==> config.mk <==
export PLATFORM = asap7
export DESIGN_NAME = mem_arbiter
export DESIGN_NICKNAME = d
export VERILOG_FILES = /design/src/rtl/mem_arbiter.sv
export SDC_FILE = /design/constraint.sdc
export NUM_CORES = 1
export LEC_CHECK = 0
export ABC_CLOCK_PERIOD_IN_PS = 320
export BUFFER_PORTS_ARGS = -buffer_cell BUFx3_ASAP7_75t_R
export CAP_MARGIN = 10
export CELL_PAD_IN_SITES_DETAIL_PLACEMENT = 0
export CELL_PAD_IN_SITES_GLOBAL_PLACEMENT = 2
export CORE_UTILIZATION = 25
export CORNER = BC
export CTS_BUF_LIST = BUFx16f_ASAP7_75t_R
export DETAILED_ROUTE_END_ITERATION = 6
export PLACE_DENSITY = 0.66
export SLEW_MARGIN = 20
export SYNTH_ARGS = -nofsm -noshare
export SYNTH_HDL_FRONTEND = slang
export SYNTH_SLANG_ARGS = --single-unit
export TNS_END_PERCENT = 30
==> constraint.sdc <==
# times in ps, capacitances in fF
create_clock -name clk -period 320 [get_ports clk]
set_clock_uncertainty 5 [all_clocks]
set_input_delay 32 -clock clk [delete_from_list [all_inputs] [get_ports clk]]
set_output_delay 32 -clock clk [all_outputs]
set_load 3 [all_outputs]
==> src/rtl/mem_arbiter.sv <==
// ---------------------------------------------------------------------------
// mem_arbiter
//   Two-requester (CPU, DMA) round-robin arbiter in front of a single memory
//   port with a fixed access latency of MEM_LAT cycles.
//
//   Each transaction runs IDLE -> ACCESS (MEM_LAT cycles) -> RESP (1 cycle).
//   The winner's we/addr/wdata are latched when IDLE is left, so later
//   changes on either requester's inputs cannot disturb the access. Read
//   data is captured in the final ACCESS cycle into the winner's own rdata
//   register and held there until that requester's next read completes.
//
// Ports
//   clk, reset               clock; asynchronous active-low reset
//   cpu_req/we/addr/wdata    CPU request side (req held until cpu_ack)
//   cpu_rdata, cpu_ack       CPU registered read data, one-cycle ack pulse
//   dma_*                    identical port set for the DMA requester
//   mem_en/we/addr/wdata     memory command, valid only during ACCESS
//   mem_rdata                memory read data, valid in final ACCESS cycle
//   grant                    current owner: 00 none, 01 CPU, 10 DMA
//   busy                     high during ACCESS and RESP
// ---------------------------------------------------------------------------
module mem_arbiter #(
    parameter int WIDTH   = 32,
    parameter int MEM_LAT = 2
) (
    input  logic             clk,
    input  logic             reset,
    input  logic             cpu_req,
    input  logic             cpu_we,
    input  logic [WIDTH-1:0] cpu_addr,
    input  logic [WIDTH-1:0] cpu_wdata,
    output logic [WIDTH-1:0] cpu_rdata,
    output logic             cpu_ack,
    input  logic             dma_req,
    input  logic             dma_we,
    input  logic [WIDTH-1:0] dma_addr,
    input  logic [WIDTH-1:0] dma_wdata,
    output logic [WIDTH-1:0] dma_rdata,
    output logic             dma_ack,
    output logic             mem_en,
    output logic             mem_we,
    output logic [WIDTH-1:0] mem_addr,
    output logic [WIDTH-1:0] mem_wdata,
    input  logic [WIDTH-1:0] mem_rdata,
    output logic [1:0]       grant,
    output logic             busy
);

    typedef enum logic [1:0] {
        IDLE   = 2'd0,
        ACCESS = 2'd1,
        RESP   = 2'd2
    } state_t;

    // The counter counts down to 0, so it is loaded with one less than the
    // number of ACCESS cycles.
    localparam logic [3:0] LAT_LOAD = 4'(MEM_LAT - 1);

    state_t           state_q, state_d;
    logic [3:0]       cnt_q, cnt_d;
    logic             lastDma_q, lastDma_d;
    logic             ownerDma_q, ownerDma_d;
    logic             we_q, we_d;
    logic [WIDTH-1:0] addr_q, addr_d;
    logic [WIDTH-1:0] wdata_q, wdata_d;
    logic [1:0]       grant_q, grant_d;
    logic [WIDTH-1:0] cpuRdata_q, cpuRdata_d;
    logic [WIDTH-1:0] dmaRdata_q, dmaRdata_d;
    logic             cpuWins;

    // The CPU wins when it is alone, or in a conflict when the DMA was the
    // last one served. lastDma_q resets to 1 so the CPU takes the first
    // conflict after reset.
    assign cpuWins = cpu_req && (!dma_req || lastDma_q);

    always_ff @(posedge clk or negedge reset) begin
        if (!reset) begin
            state_q    <= IDLE;
            cnt_q      <= 4'd0;
            lastDma_q  <= 1'b1;
            ownerDma_q <= 1'b0;
            we_q       <= 1'b0;
            addr_q     <= '0;
            wdata_q    <= '0;
            grant_q    <= 2'b00;
            cpuRdata_q <= '0;
            dmaRdata_q <= '0;
        end else begin
            state_q    <= state_d;
            cnt_q      <= cnt_d;
            lastDma_q  <= lastDma_d;
            ownerDma_q <= ownerDma_d;
            we_q       <= we_d;
            addr_q     <= addr_d;
            wdata_q    <= wdata_d;
            grant_q    <= grant_d;
            cpuRdata_q <= cpuRdata_d;
            dmaRdata_q <= dmaRdata_d;
        end
    end

    always_comb begin
        state_d    = state_q;
        cnt_d      = cnt_q;
        lastDma_d  = lastDma_q;
        ownerDma_d = ownerDma_q;
        we_d       = we_q;
        addr_d     = addr_q;
        wdata_d    = wdata_q;
        grant_d    = grant_q;
        cpuRdata_d = cpuRdata_q;
        dmaRdata_d = dmaRdata_q;

        case (state_q)
            IDLE: begin
                if (cpu_req || dma_req) begin
                    state_d = ACCESS;
                    cnt_d   = LAT_LOAD;
                    if (cpuWins) begin
                        ownerDma_d = 1'b0;
                        we_d       = cpu_we;
                        addr_d     = cpu_addr;
                        wdata_d    = cpu_wdata;
                        grant_d    = 2'b01;
                    end else begin
                        ownerDma_d = 1'b1;
                        we_d       = dma_we;
                        addr_d     = dma_addr;
                        wdata_d    = dma_wdata;
                        grant_d    = 2'b10;
                    end
                end
            end
            ACCESS: begin
                if (cnt_q == 4'd0) begin
                    // Final access cycle: memory read data is valid now.
                    state_d   = RESP;
                    lastDma_d = ownerDma_q;
                    if (!we_q) begin
                        if (ownerDma_q) begin
                            dmaRdata_d = mem_rdata;
                        end else begin
                            cpuRdata_d = mem_rdata;
                        end
                    end
                end else begin
                    cnt_d = cnt_q - 4'd1;
                end
            end
            RESP: begin
                state_d = IDLE;
                grant_d = 2'b00;
            end
            default: begin
                state_d = IDLE;
                grant_d = 2'b00;
            end
        endcase
    end

    assign mem_en    = (state_q == ACCESS);
    assign mem_we    = mem_en && we_q;
    assign mem_addr  = addr_q;
    assign mem_wdata = wdata_q;
    assign cpu_ack   = (state_q == RESP) && !ownerDma_q;
    assign dma_ack   = (state_q == RESP) && ownerDma_q;
    assign busy      = (state_q == ACCESS) || (state_q == RESP);
    assign grant     = grant_q;
    assign cpu_rdata = cpuRdata_q;
    assign dma_rdata = dmaRdata_q;

endmodule

==> reports/results.txt, run 1 <==
failing checks: negative hold slack
HPWL after DPL: 1870 µm
startpoint types: register
post-CTS setup buffer count: 0
worst skew pair latency: 49 ps
CTS resizes: 0
Crit path largest cell delay: 60 ps
Final setup viols: 0
# diodes: 0
CP endpoint kind: register
Seq/Total Area, Yosys: 57.9%
Fillers: 1878
Power Total: 0.00436 W
placer congestion estimate: 0.537
maximum clock insertion buffer count: 2
clk slew on worst S/H paths: 9 ps
Setup CP Type: register to register
Synth cell types: 25
drc violations: 0
grt ovf: 0
clock root buffer: BUFx16f
Die Ht: 21.1 µm
share of cells above drive strength 1: 54.0%
Final ANT Viol Nets: 0
final hold slack: -0.273 ps
clock period minus worst slack: 246 ps
per-cell routed wire length: 1.97 µm
number of global-route vias before repair: 7414
initial DRC count: 184
Final Cycle Share: 77.0%
Post-CTS Hold Buffers: 164
Die Wd: 21.1 µm
Avg Inst Size Synth: 0.165 µm²
type of the tightest min-delay check: primary input to async pin
# nets final: 1315
Max-Cap Viols: 0
max_slew headroom: 54.0%
cells after synthesis: 550
RSZ-0062 raised after global routing: false
DR vias: 7569
Slew Viols, Final: 0
power per cell area: 30500 mW/mm²
Slowest cell on crit path: DFFASRHQNx1
Mapped Area: 91.0 µm²
# H-tree levels: 4
# clock sinks: 139
DIE AREA: 444 µm²
Site Rows: 70
number of synthesized register bits: 139
IO Pins: 301
Post-Route WL: 2560 µm
f_max: 4060 MHz
Worst Tran Pin Value: 147 ps
Leak Pwr: 68.2 nW
first-pass GRT wire length: 3910 µm
Syn. warnings: 1
number of CTS-inserted buffers: 17
FF-to-FF setup slack: 74 ps
first-pass detailed-route iteration total: 3
Core Footprint: 359 µm²
post-route cell area: 143 µm²
Worst VDD drop: 6.13 mV
CP required: 357 ps
routed vias/inst: 5.81
outcome: finished, violations left
CTS tree: built
Crit path arrival time: 284 ps
crit-path max FO: 23
# port buffers: 300
Setup TNS: 0 ps
ordered cell list for the critical path: AND2x4 > OA211x2 > BUFx3 > AO222x2 > BUFx2
Area Growth Syn to Fin: 57.0%
largest net degree at the start of global routing: 53
GRT Util Overall: 7.09%
Final Hold Viols: 1
starting density of the core: 25.3%
dpl cell area: 125 µm²
sequential cells by signal, indices dropped and copies added, names as in the netlist, 2 cells and up:
| name | count |
|---|---|
| grant | 2 |
| cpu_rdata | 32 |
| mem_addr | 32 |
| mem_wdata | 32 |
| state_q | 2 |
| cnt_q | 4 |
| dma_rdata | 32 |
layout make-up:
cell class                 count  area [µm²]  area share [%]
sequential                   139        52.7            36.9
timing repair buffer         479        39.9            27.9
multi-input combinational    232        27.6            19.3
inverter                     141        6.17            4.32
tie                          139        6.08            4.26
clock buffer                  17        5.45            3.82
tap                          140        4.08            2.86
clock inverter                15       0.904           0.633
per-layer routing:
metal  track usage (%)  up-vias  wire length, µm
M5                2.66        0              132
M7                   0        -                0
M3                12.3      469             1100
M6                   0        0                0
M4                4.41      169              313
M1                   -     2906                -
M2                15.9     4025             1020
cells by family (layout without fill, tap and decap cells):
group	after synthesis	count (layout)	share of synthesized area [%]
AND/OR/NAND/NOR	84	84	8.62
buffers and inverters	178	652	11.7
other	1	139	0.0481
AO/OA/AOI/OAI	147	147	21.5
flip-flops	139	139	57.9
XOR/XNOR	1	1	0.176
power breakdown:
part	internal (W)	leakage (nW)	switching, W
combinational	0.00124	46.3	0.00103
sequential	0.00111	15.8	0.000178
clock	0.000501	6.07	0.000303
total	0.00285	68.2	0.00151
cell usage in the layout, fill, tap and decap left out, drive strengths merged:
cell	Yosys	final
DFFASRHQN	139	139
AO222	65	65
AO21	67	67
AND5	2	2
AND4	1	1
TIEHI	1	139
AO32	1	1
OR2	1	1
OA21	3	3
OAI21	3	3
OA211	5	5
INV	141	156
NOR2	66	66
BUF	37	496
AND2	4	4
AOI211	1	1
XOR2	1	1
NAND2	3	3
AND3	7	7
AOI21	2	2
synthesized netlist by cell type (all sizes together):
cell	count	area, µm²
OAI21	3	0.350
AND5	2	0.583
AND3	7	0.612
OA21	3	0.306
OA211	5	0.583
AO32	1	0.117
AO222	65	11.4
AOI211	1	0.175
XOR2	1	0.160
INV	141	6.17
OR2	1	0.0875
AND2	4	0.408
BUF	37	4.51
NOR2	66	5.77
NAND2	3	0.262
AND4	1	0.117
DFFASRHQN	139	52.7
TIEHI	1	0.0437
AO21	67	6.44
AOI21	2	0.233
per-stage QoR:
step | setup slack (ps) | utilization (%) | std cells
after floorplan | 126 | - | 688
after global placement | 95.9 | 34.7 | 1106
after detailed placement | 94.4 | 34.7 | 1106
after CTS | 75.4 | 39.8 | 1302
after global routing | 66.4 | 39.8 | 1302
final | 73.6 | 39.8 | 1302
worst max-delay path, delay by kind of cell (launching register included):
family | cells | cell delay [ps]
compound gates | 2 | 86
flops | 1 | 60
buf+inv | 2 | 51
simple gates | 1 | 24
final timing paths:
path	end	cells after the start	start
min in group clk	cpu_rdata[29]	3	mem_rdata[29]
worst min register to register	cnt_q[3]	1	cnt_q[3]
worst max-delay path	mem_addr[30]	5	state_q[0]
max in group asynchronous	cnt_q[0]	3	reset
worst max register to register	mem_addr[30]	5	state_q[0]
worst min-delay path	cpu_rdata[16]	2	reset
No activity file was read; power rests on OpenSTA's default activity.
==> run 2: changes to the inputs <==
--- a/config.mk
+++ b/config.mk
@@ -5,7 +5,8 @@
 export SDC_FILE = /design/constraint.sdc
 export NUM_CORES = 1
 export LEC_CHECK = 0
-export ABC_CLOCK_PERIOD_IN_PS = 320
+export ABC_AREA = 1
+export ABC_CLOCK_PERIOD_IN_PS = 212
 export BUFFER_PORTS_ARGS = -buffer_cell BUFx3_ASAP7_75t_R
 export CAP_MARGIN = 10
 export CELL_PAD_IN_SITES_DETAIL_PLACEMENT = 0
==> constraint.sdc (replaced) <==
# times in ps, capacitances in fF
create_clock -name clk -period 212 [get_ports clk]
set_clock_uncertainty 5 [all_clocks]
set_input_delay 21.2 -clock clk [delete_from_list [all_inputs] [get_ports clk]]
set_output_delay 21.2 -clock clk [all_outputs]
set_load 3 [all_outputs]
==> reports/results.txt, run 2 <==
Sw Pwr: 0.00347 W
Slew Viols, Final: 0
HPWL after DPL: 2720 µm
worst skew pair latency: 48 ps
grt ovf: 0
Final Hold Viols: 0
HP Start: cpu_wdata[9]
power per cell area: 39700 mW/mm²
number of global-route vias before repair: 10619
clock root buffer: BUFx16f
DIE AREA: 609 µm²
number of CTS-inserted buffers: 17
Synth cell types: 22
CP endpoint kind: register
async set-reset flop share out of synthesis: 100%
largest net degree at the start of global routing: 78
Final ANT Viol Nets: 0
Avg Inst Size Synth: 0.131 µm²
crit-path max FO: 33
M3 usage: 13.4%
CTS tree: built
f_max: 4770 MHz
Crit Reg-Reg Endpoint: mem_addr[1]
CP required: 241 ps
M4 usage: 4.60%
leading cell types in the layout, fill and taps excluded: BUFx3, BUFx2, INVx1, NAND2x1
commonest non-fill, non-tap cell in the layout: BUFx3
M2 usage: 16.5%
# nets final: 1890
Final setup viols: 0
Layout Cells excl Fill: 1903
Core Footprint: 507 µm²
# diodes: 0
placed cell count: 1552
combinational power share: 59.4%
Leak Pwr: 103 nW
GRT Util Overall: 7.55%
Worst Tran Pin Value: 176 ps
Final Cycle Share: 98.9%
final hold slack: 4.87 ps
Worst Hold End: mem_wdata[9]
Worst VDD drop: 15.0 mV
RSZ-0062 raised after global routing: true
gr busiest metal: M2
top post-synthesis cells by area: DFFASRHQNx1, NAND2x1, OAI21x1
startpoint types: register
Setup CP Type: register to register
first-pass GRT wire length: 5720 µm
number of synthesized register bits: 139
clk slew on worst S/H paths: 10 ps
Setup TNS: 0 ps
Mapped Area: 128 µm²
drc violations: 0
routed vias/inst: 5.78
maximum clock insertion buffer count: 2
Internal: 0.00427 W
DR vias: 11000
utilization after layout: 38.4%
CP Launch Point: state_q[1]
Syn. warnings: 1
Seq/Total Area, Yosys: 41.0%
switch share: 44.9%
IO Pins: 301
cell with the most instances after synthesis: NAND2x1
Post-Route WL: 3710 µm
placer congestion estimate: 0.529
starting density of the core: 25.3%
Area Growth Syn to Fin: 51.6%
Crit path arrival time: 238 ps
FF-to-FF setup slack: 2 ps
Site Rows: 83
outcome: finished, final reports clean
clock share of power: 16.5%
Die Ht: 24.7 µm
R2R cell count: 5
clock period minus worst slack: 210 ps
max_slew headroom: 45.0%
# H-tree levels: 4
RR Startpoint: state_q[1]
dominant cell type by area after synthesis: DFFASRHQNx1
# clock sinks: 139
post-synth top area share: 41.0%
Flop pwr share: 24.1%
share of cells above drive strength 1: 40.5%
synth cell count leaders: NAND2x1, INVx1, DFFASRHQNx1, OAI21x1, AOI21x1
per-cell routed wire length: 1.95 µm
initial DRC count: 149
# port buffers: 300
type of the tightest min-delay check: primary input to register
hold path depth: 5
cells after synthesis: 979
Max-Cap Viols: 0
Most used DFF post-synth: DFFASRHQNx1
first-pass detailed-route iteration total: 3
Die Wd: 24.7 µm
Power Total: 0.00774 W
[run 2: changes by cell type in the layout (fill, tap and decap cells not counted), sizes merged, moves of 5 or more]
| cell | delta |
|---|---|
| NOR2 | -55 |
| OA211 | -5 |
| BUF | +180 |
| OAI21 | +128 |
| NAND2 | +207 |
| AO222 | -65 |
| NAND3 | +67 |
| AND3 | +58 |
| AOI21 | +67 |
| INV | +64 |
| AO21 | -64 |
[run 2: kinds of logic (layout without fill, tap and decap cells)]
logic type	count (synthesis)	after routing	share of synthesized area [%]
and+or+nand+nor	356	356	28.3
DFF	139	139	41.0
AOI/OAI and AO/OA	205	205	18.5
buffers and inverters	278	898	12.1
other	1	139	0.0340
[run 2: power groups by stage]
| stage | Sequential, W | Combinational [W] | Clock (W) |
|---|---|---|---|
| global route | 0.00189 | 0.00484 | 0.00134 |
| detailed placement | 0.00189 | 0.00436 | 0 |
| finish | 0.00187 | 0.00460 | 0.00128 |
| CTS | 0.00187 | 0.00461 | 0.00131 |
| global placement | 0.00188 | 0.00437 | 0 |
| floorplan | 0.00187 | 0.00315 | 0 |
[run 2: critical path, cell delays in order (launching register included)]
cell and delay (ps):
DFFASRHQNx1 54, NAND2x1 18, NOR2x2 19, BUFx24 24
OAI21x1 21, NAND2x1 11
[run 2: layout make-up]
cell class / count / area, µm²
Fill cell: 2618 / 312
Multi-Input combinational cell: 561 / 60.4
Timing Repair Buffer: 659 / 54.6
Sequential cell: 139 / 52.7
Inverter: 207 / 9.11
Tie cell: 139 / 6.08
Clock buffer: 17 / 5.45
Tap cell: 166 / 4.84
Clock inverter: 15 / 1.62
[run 2: stage by stage]
stage / worst slack (ps) / cell area (µm²)
floorplan: 26.2 / 135
global placement: 10.4 / 164
detailed placement: 9.38 / 164
CTS: 2.03 / 194
global route: -2.39 / 195
finish: 2.37 / 195
[run 2: timing repair]
action,in CTS,in global routing
endpoints found under the setup margin,0,46
setup buffers,0,3
hold buffers,315,0
endpoints found under the hold margin,152,0
gates resized for setup,0,1
[run 2: how the worst max path moves through the flow]
| stage | to | slack [ps] | cells after the start |
|---|---|---|---|
| after global placement | mem_wdata[27] | 10 | 5 |
| after CTS | mem_wdata[18] | 2 | 7 |
| after detailed placement | mem_addr[3] | 9 | 5 |
| after global routing | mem_wdata[27] | -2 | 5 |
| final | mem_addr[1] | 2 | 5 |
| after floorplan | cpu_rdata[0] | 26 | 6 |
[run 2: metal layers]
layer  wire [µm]  vias up
M4           401      164
M1             -     4357
M7             0        -
M6             0        0
M2          1500     5990
M5           190        0
M3          1610      489
==> run 3: changes to the inputs <==
--- a/config.mk
+++ b/config.mk
@@ -6,7 +6,7 @@
 export NUM_CORES = 1
 export LEC_CHECK = 0
 export ABC_AREA = 1
-export ABC_CLOCK_PERIOD_IN_PS = 212
+export ABC_CLOCK_PERIOD_IN_PS = 220
 export BUFFER_PORTS_ARGS = -buffer_cell BUFx3_ASAP7_75t_R
 export CAP_MARGIN = 10
 export CELL_PAD_IN_SITES_DETAIL_PLACEMENT = 0
@@ -15,7 +15,7 @@
 export CORNER = BC
 export CTS_BUF_LIST = BUFx16f_ASAP7_75t_R
 export DETAILED_ROUTE_END_ITERATION = 6
-export PLACE_DENSITY = 0.66
+export PLACE_DENSITY = 0.63
 export SLEW_MARGIN = 20
 export SYNTH_ARGS = -nofsm -noshare
 export SYNTH_HDL_FRONTEND = slang
==> constraint.sdc (replaced) <==
# times in ps, capacitances in fF
create_clock -name clk -period 220 [get_ports clk]
set_clock_uncertainty 5 [all_clocks]
set_input_delay 22 -clock clk [delete_from_list [all_inputs] [get_ports clk]]
set_output_delay 22 -clock clk [all_outputs]
set_load 3 [all_outputs]
==> reports/results.txt, run 3 (same netlist as run 2, synthesis figures left out) <==
clk slew on worst S/H paths: 9 ps
outcome: finished, final reports clean
Post-Route WL: 3770 µm
worst setup margin: 0.881 ps
CTS tree: built
type of the tightest min-delay check: primary input to register
# clock sinks: 139
Final Hold Viols: 0
maximum clock insertion buffer count: 2
hold path depth: 5
starting density of the core: 25.3%
number of CTS-inserted buffers: 17
IO Pins: 301
post-route cell area: 194 µm²
Leak Pwr: 103 nW
Core Footprint: 507 µm²
clock root buffer: BUFx16f
# nets final: 1888
Setup CP Type: register to register
DR vias: 11043
R2R cell count: 9
wire length on M2: 1510 µm
CP endpoint kind: register
Final ANT Viol Nets: 0
clock period minus worst slack: 219 ps
Area Growth Syn to Fin: 51.3%
# port buffers: 300
RSZ-0062 raised after global routing: true
# diodes: 0
Site Rows: 83
Final Cycle Share: 99.6%
# H-tree levels: 4
per-cell routed wire length: 1.98 µm
f_max: 4560 MHz
routed vias/inst: 5.81
Worst VDD drop: 11.3 mV
Crit path arrival time: 248 ps
leading cell types in the layout, fill and taps excluded: BUFx3, BUFx2, INVx1, NAND2x1
Final setup viols: 0
HPWL after DPL: 2710 µm
Max-Cap Viols: 0
Die Wd: 24.7 µm
commonest non-fill, non-tap cell in the layout: BUFx3
Post-Place Setup Slack: 21.1 ps
grt ovf: 0
CP required: 249 ps
worst skew pair latency: 51 ps
WL M4: 417 µm
M3 WL post-DR: 1670 µm
initial DRC count: 153
Worst Tran Pin Value: 175 ps
Die Ht: 24.7 µm
share of cells above drive strength 1: 40.4%
GRT Util Overall: 7.66%
startpoint types: register
utilization after layout: 38.3%
largest net degree at the start of global routing: 67
placer congestion estimate: 0.531
final hold slack: 2.55 ps
crit-path max FO: 11
Slew Viols, Final: 0
dpl cell area: 164 µm²
max_slew headroom: 45.3%
drc violations: 0
first-pass detailed-route iteration total: 4
first-pass GRT wire length: 5780 µm
number of global-route vias before repair: 10741
DIE AREA: 609 µm²
power per cell area: 39500 mW/mm²
-- run 3: cell count changes in the layout (fill, tap and decap cells not counted) --
cell and change:
BUFx16f +1, BUFx2 -7, BUFx3 +3, BUFx4f +2, BUFx6f -1, CKINVDCx5p33 -2
INVx2 +1, INVx3 +2, INVx4 -2
-- run 3: report_power, final --
group | switching, W | internal, W | leakage [nW]
clock | 0.000473 | 0.000733 | 6.23
combinational | 0.00276 | 0.00191 | 81.1
sequential | 0.000158 | 0.00164 | 16.0
total | 0.00339 | 0.00429 | 103
-- run 3: area by class of cell --
type	count	area (µm²)
Clock buffer	17	5.45
Clock inverter	14	1.02
Fill cell	2677	313
Inverter	207	9.10
Multi-Input combinational cell	561	60.4
Sequential cell	139	52.7
Tap cell	166	4.84
Tie cell	139	6.08
Timing Repair Buffer	657	54.8
-- run 3: what timing repair did --
| action | CTS | global route |
|---|---|---|
| setup buffers | 0 | 10 |
| gates resized for setup | 0 | 6 |
| hold buffers | 315 | 0 |
| setup endpoints to repair | 0 | 65 |
| hold endpoints to repair | 177 | 0 |
-- run 3: stage by stage --
step                power [W]  cells  TNS, ps
detailed placement    0.00601   1549        0
floorplan             0.00484   1117        0
global route          0.00801   1900    -74.7
CTS                   0.00767   1895        0
global placement      0.00600   1549        0
finish                0.00767   1900        0
-- run 3: final timing paths --
check	from	to	slack, ps
min in group asynchronous	reset	dma_rdata[22]	9
worst min-delay path	cpu_addr[24]	mem_addr[24]	3
max in group asynchronous	reset	mem_addr[14]	162
worst max register to register	state_q[0]	mem_addr[24]	0.9
worst min register to register	cnt_q[3]	cnt_q[3]	34
worst max-delay path	state_q[0]	mem_addr[24]	0.9
-- run 3: critical path, cell delays in order, from the launching register on --
cell	delay, ps
DFFASRHQNx1	51
NAND2x1	23
NOR2x2	12
BUFx3	15
BUFx3	13
INVx3	15
BUFx3	28
NAND2x1	10
NAND2x1	10
BUFx2	13
-- run 3: layer usage --
layer / vias up / share of wire, % / track usage [%]
M6: 0 / 0 / 0
M4: 158 / 11 / 4.77
M3: 526 / 44 / 13.8
M7: - / 0 / 0
M1: 4352 / - / -
M2: 6007 / 40 / 16.6
M5: 0 / 4.5 / 2.80
